===== config.mk =====
export PLATFORM = asap7
export DESIGN_NAME = counter_master
export DESIGN_NICKNAME = d
export VERILOG_FILES = /design/src/rtl/counter_master.sv
export SDC_FILE = /design/constraint.sdc
export NUM_CORES = 1
export LEC_CHECK = 0
export BUFFER_PORTS_ARGS = -buffer_cell BUFx2_ASAP7_75t_R
export CAP_MARGIN = 25
export CORE_MARGIN = 1.5
export CORE_UTILIZATION = 45
export CORNER = BC
export CTS_CLUSTER_SIZE = 30
export DETAILED_ROUTE_END_ITERATION = 12
export PLACE_DENSITY = 0.78
export RECOVER_POWER = 25
export SETUP_SLACK_MARGIN = 2.0
export SYNTH_ARGS = -nofsm -noshare
export SYNTH_HDL_FRONTEND = slang
export SYNTH_SLANG_ARGS = --single-unit

===== constraint.sdc =====
# times in ps, capacitances in fF
create_clock -name clk -period 610 [get_ports clk]
set_input_delay 30.5 -clock clk [delete_from_list [all_inputs] [get_ports clk]]
set_output_delay 30.5 -clock clk [all_outputs]
set_load 3 [all_outputs]

===== src/rtl/counter_master.sv =====
// Sequencer for the external counter block: programs the enable and time bytes,
// starts a measurement, waits for the end flag, then reads back all results.
module counter_master #(
  parameter int unsigned             DATA_WIDTH = 8,
  parameter logic [DATA_WIDTH-1:0]   BASE_ADDR  = 8'h26,
  parameter logic [31:0]             TIMEOUT    = 32'd400000000
) (
  input  logic                  clk,
  input  logic                  res_n,
  input  logic                  cmd_go,
  input  logic [3:0]            cmd_enable,
  input  logic [7:0]            cmd_time,
  output logic [DATA_WIDTH-1:0] addr,
  output logic [DATA_WIDTH-1:0] wr_data,
  output logic                  we,
  input  logic [DATA_WIDTH-1:0] rd_data,
  output logic                  start,
  input  logic                  stop,
  output logic                  busy,
  output logic                  done,
  output logic                  err,
  output logic [3:0][31:0]      res_data,
  output logic [31:0]           res_time
);

  typedef enum logic [3:0] {
    S_IDLE, S_WR_CTRL, S_WR_TIME, S_START, S_WAIT_HI,
    S_WAIT_LO, S_READ, S_DONE, S_ERR
  } state_t;

  localparam logic [4:0] LAST_ISSUE = 5'd19;
  localparam logic [4:0] LAST_READ  = 5'd20;

  state_t      state;
  logic        phase;
  logic [7:0]  time_q;
  logic [4:0]  rd_cnt;
  logic [31:0] wait_cnt;
  logic [31:0] wait_nxt;
  logic        timeout_hit;
  logic [4:0]  byte_idx;
  logic [4:0]  lane_lsb;

  // Channel 0 lands in the MSB of the control byte; the low nibble is reserved.
  function automatic logic [7:0] ctrl_byte(input logic [3:0] en);
    return {en[0], en[1], en[2], en[3], 4'b0000};
  endfunction

  always_comb begin
    wait_nxt    = (wait_cnt == '1) ? wait_cnt : wait_cnt + 32'd1;
    timeout_hit = (wait_nxt >= TIMEOUT);
  end

  // rd_data lags addr by one cycle, so read cycle k stores the byte issued in k-1.
  assign byte_idx = rd_cnt - 5'd1;
  assign lane_lsb = {byte_idx[1:0], 3'b000};

  // NOTE: all state here is updated with <= so every branch sees pre-edge values.
  always_ff @(posedge clk or negedge res_n) begin
    if (!res_n) begin
      state    <= S_IDLE;
      phase    <= 1'b0;
      time_q   <= '0;
      rd_cnt   <= '0;
      wait_cnt <= '0;
      addr     <= '0;
      wr_data  <= '0;
      we       <= 1'b0;
      start    <= 1'b0;
      busy     <= 1'b0;
      done     <= 1'b0;
      err      <= 1'b0;
      // NOTE: result registers are plain flops (not a RAM), so they are reset.
      res_data <= '0;
      res_time <= '0;
    end else begin
      done  <= 1'b0;
      err   <= 1'b0;
      start <= 1'b0;
      case (state)
        S_IDLE: begin
          if (cmd_go) begin
            time_q  <= cmd_time;
            busy    <= 1'b1;
            addr    <= BASE_ADDR;
            wr_data <= DATA_WIDTH'(ctrl_byte(cmd_enable));
            we      <= 1'b1;
            phase   <= 1'b0;
            state   <= S_WR_CTRL;
          end
        end
        S_WR_CTRL: begin
          if (!phase) begin
            we    <= 1'b0;
            phase <= 1'b1;
          end else begin
            addr    <= BASE_ADDR + DATA_WIDTH'(1);
            wr_data <= DATA_WIDTH'(time_q);
            we      <= 1'b1;
            phase   <= 1'b0;
            state   <= S_WR_TIME;
          end
        end
        S_WR_TIME: begin
          if (!phase) begin
            we    <= 1'b0;
            phase <= 1'b1;
          end else begin
            start <= 1'b1;
            phase <= 1'b0;
            state <= S_START;
          end
        end
        S_START: begin
          wait_cnt <= '0;
          state    <= S_WAIT_HI;
        end
        S_WAIT_HI: begin
          if (stop) begin
            wait_cnt <= '0;
            state    <= S_WAIT_LO;
          end else if (timeout_hit) begin
            err   <= 1'b1;
            busy  <= 1'b0;
            state <= S_ERR;
          end else begin
            wait_cnt <= wait_nxt;
          end
        end
        S_WAIT_LO: begin
          if (!stop) begin
            addr   <= BASE_ADDR + DATA_WIDTH'(2);
            rd_cnt <= '0;
            state  <= S_READ;
          end else if (timeout_hit) begin
            err   <= 1'b1;
            busy  <= 1'b0;
            state <= S_ERR;
          end else begin
            wait_cnt <= wait_nxt;
          end
        end
        S_READ: begin
          if (rd_cnt != 5'd0) begin
            case (byte_idx[4:2])
              3'd0:    res_data[0][lane_lsb +: 8] <= rd_data[7:0];
              3'd1:    res_time[lane_lsb +: 8]    <= rd_data[7:0];
              3'd2:    res_data[1][lane_lsb +: 8] <= rd_data[7:0];
              3'd3:    res_data[2][lane_lsb +: 8] <= rd_data[7:0];
              3'd4:    res_data[3][lane_lsb +: 8] <= rd_data[7:0];
              default: ;
            endcase
          end
          if (rd_cnt < LAST_ISSUE) addr <= addr + DATA_WIDTH'(1);
          if (rd_cnt == LAST_READ) begin
            done  <= 1'b1;
            busy  <= 1'b0;
            state <= S_DONE;
          end else begin
            rd_cnt <= rd_cnt + 5'd1;
          end
        end
        S_DONE: state <= S_IDLE;
        S_ERR: begin
          we    <= 1'b0;
          start <= 1'b0;
          state <= S_IDLE;
        end
        default: state <= S_IDLE;
      endcase
    end
  end

endmodule


==> results.py <==
metrics = {
    "status": {
        "status": "finished with violations",
        "violations": "max-capacitance violations, max-slew violations",
    },
    "power": {
        "powerDensity_mw_per_mm2": 11200,
        "cellInternalPower_mw": 1.40,
        "power_frac_comb_pct": 42.5,
        "peakVddDrop_mv": 3.45,
        "seq_power_share_pct": 36.3,
        "p_clk_share_pct": 21.2,
        "switchingPower_mw": 0.877,
        "p_leak_nw": 95.3,
        "switching_share_pct": 38.5,
    },
    "detailed_routing": {
        "wl_per_cell_um": 2.14,
        "viasPerCell": 6.86,
        "first_pass_iters": 4,
        "vias": 12400,
        "wl_um": 3880,
        "antenna_left": 0,
        "drcViolationCount": 0,
        "drt-initial-drc-count": 258,
    },
    "finish": {
        "finalNonFillerCells": 1808,
        "drive_gt1_share_pct": 27.5,
        "multi_input_area_sq_um": 65.7,
        "nets": 1671,
        "ff_latch_area_sq_um": 87.6,
        "n_antenna_cell": 0,
        "syn_to_final_growth_pct": 19.7,
        "num-fill-cells": 1900,
        "stdcell_area_sq_um": 203,
    },
    "cts": {
        "clk_root_buffer_cell": "BUFx4",
        "post_cts_resized": 0,
        "cts-htree-levels": 1,
        "clock-sinks": 231,
        "cts_tree": "done",
        "clk_pin_slew_worst_paths_ps": 12,
        "postCtsSetupRepairBufs": 0,
        "insertion_delay_ps": 74,
        "cts_buffers": 26,
        "clk_path_buf_depth": 3,
        "cts_hold_buf": 47,
    },
    "logic_synthesis": {
        "async_flop_share_pct": 100,
        "synthDistinctLibCells": 39,
        "synth_largest_area_cell": "DFFASRHQNx1",
        "yosysTopAreaCellShare_pct": 51.6,
        "synthCells": 1216,
        "synth_seq_cells": 231,
        "yosysWarningCount": 1,
        "syn_area_sq_um": 170,
        "synth-seq-area-share_pct": 51.6,
        "synthFlopType": "DFFASRHQNx1",
        "yosys-top-cells-area": "DFFASRHQNx1 52%, AO21x1 6.5%, INVx1 5.8%",
        "avgSynthCellArea_sq_um": 0.139,
    },
    "die": {
        "core_area_sq_um": 372,
        "dieArea_sq_um": 502,
        "initial_core_util_pct": 45.6,
        "io_pins": 205,
        "die_w_um": 22.4,
        "die_y_um": 22.4,
        "rows": 71,
    },
    "grt": {
        "grt.total_usage_pct": 9.04,
        "grt_pass1_wl_um": 6010,
        "grt.overflow.total": 0,
        "grt_max_degree": 103,
        "grt_pass1_vias": 11000,
    },
    "timing": {
        "post-route-period-util_pct": 69.2,
        "skew_ps": 6.30,
        "layout_min_cycle_time_ps": 422,
        "max_freq_mhz": 2370,
        "worst_pin_slew_ps": 362,
        "fin_tns_setup_ps": 0,
        "slew_headroom_pct": -13.2,
        "hold_viol_final": 0,
        "setup_violations": 0,
        "hold_ws_ps": 4.77,
        "rsz0062_at_grt": "false",
        "drv_slew": 103,
    },
    "placement": {
        "routabilityCongestion": 0.570,
        "place_area_sq_um": 192,
        "place_hpwl_um": 2740,
        "io_buffers": 204,
        "placed_cells_incl_taps": 1711,
    },
    "worst_setup_path": {
        "max_stage_delay_ps": 82,
        "critPathBufInv": 0,
        "required_ps": 667,
        "worstPathCellList": "OR5x1 -> OR5x1 -> NOR3x1 -> AO31x2 -> AND4x1 -> AOI21x1 -> NOR2x2 -> AND2x2 -> AO221x1",
        "cpMostUsedCell": "OR5x1",
        "worst_path_max_delay_cell": "OR5x1",
        "path_class": "flop to flop",
        "worstSetupEndpointType": "flop",
        "cpLargestDelayFamily": "simple AND/OR/NAND/NOR gates",
        "cp-start-kind": "flop",
        "worstPathMaxFanout": 22,
        "worstPathArrival_ps": 479,
    },
    "job": {
        "maxCapViolCount": 1,
    },
    "hold_path": {
        "min_path_type": "primary input to flop",
    },
}
-- cell usage after synthesis, types with 2 or more instances --
| master | n |
|---|---|
| AO221x1 | 9 |
| AOI211x1 | 2 |
| OAI21x1 | 16 |
| INVx1 | 223 |
| OR3x1 | 41 |
| OR2x2 | 12 |
| NOR2x1 | 111 |
| OA211x2 | 20 |
| AO32x1 | 6 |
| NOR3x1 | 4 |
| BUFx2 | 75 |
| AO21x1 | 126 |
| AO22x1 | 2 |
| OA21x2 | 81 |
| AOI21x1 | 10 |
| AND5x1 | 2 |
| OR5x1 | 8 |
| AND2x2 | 26 |
| AND3x1 | 43 |
| AND4x1 | 13 |
| BUFx3 | 4 |
| XNOR2x2 | 8 |
| DFFASRHQNx1 | 231 |
| NAND2x1 | 99 |
| XOR2x2 | 2 |
| BUFx6f | 2 |
| OAI22x1 | 8 |
| OR4x1 | 21 |
-- routing by layer --
layer	vias up	wire length [um]	global-route usage [%]
M6	0	0	0
M3	875	1940	18.8
M4	150	438	1.71
M2	6859	1380	21.8
M1	4525	-	-
M7	-	0	0
M5	0	119	1.73
-- power by group through the flow --
stage | clock (mW) | combinational (mW) | sequential (mW)
final | 0.483 | 0.970 | 0.827
after global routing | 0.507 | 1.02 | 0.838
after floorplan | 0 | 0.765 | 0.786
after CTS | 0.487 | 0.975 | 0.826
after global placement | 0 | 0.945 | 0.832
after detailed placement | 0 | 0.954 | 0.835
-- worst register-to-register path: stages, from the launching register on --
cell,delay [ps]
DFFASRHQNx1,53
OR5x1,53
OR5x1,83
NOR3x1,57
AO31x2,33
AND4x1,24
AOI21x1,19
NOR2x2,37
AND2x2,25
AO221x1,20
-- kinds of logic (layout without fill, tap and decap cells) --
kind of cell	after synthesis	in the layout	share of synthesized area, %
xor gates and xnor gates	10	10	0.946
AOI/OAI and AO/OA	284	284	17.2
other	1	231	0.0258
and+or+nand+nor	384	384	20.6
buffers and inverters	306	526	9.58
DFF	231	231	51.6
-- cell type report --
cell class | count | area share [%]
clock buffers | 46 | 3.39
clock inverters | 1 | 0.0359
inverters | 223 | 4.81
multi-input cells | 678 | 32.4
flip-flops and latches | 231 | 43.2
well taps | 142 | 2.04
tie cells | 231 | 4.98
repair buffers | 256 | 9.20
-- layout by cell type (no fill, tap or decap), drive strengths merged, types with 13 or more instances in the layout --
cell         n
OR2         13
OA211       20
OA21        81
INV        224
AND2        27
OR4         21
AND3        43
NOR2       112
AND4        13
BUF        302
OR3         41
NAND2       99
AO21       127
OAI21       16
DFFASRHQN  231
TIEHI      231
-- worst paths after layout --
kind                              from       endpoint  slack [ps]  depth (start not counted)
max                        wait_cnt[3]   wait_cnt[26]         188                          9
min                        cmd_time[0]      time_q[0]           5                          5
max reg2reg                wait_cnt[3]   wait_cnt[26]         188                          9
min reg2reg                  time_q[0]     wr_data[0]          38                          1
min in group asynchronous        res_n  res_data[114]          39                          3
max in group asynchronous        res_n      time_q[5]         344                          4
-- registers in the layout (all words and copies together), names as in the netlist, 4 cells and up --
register  count
res_data    128
res_time     32
wait_cnt     32
addr          8
time_q        8
wr_data       8
rd_cnt        5
state         4
-- stage by stage --
stage,utilization (%),setup slack [ps],power (mW)
detailed placement,51.8,203,1.79
global route,54.6,183,2.36
finish,54.6,188,2.28
global placement,51.8,209,1.78
floorplan,-,277,1.55
CTS,54.6,196,2.29
No activity file was read; power rests on OpenSTA's default activity.
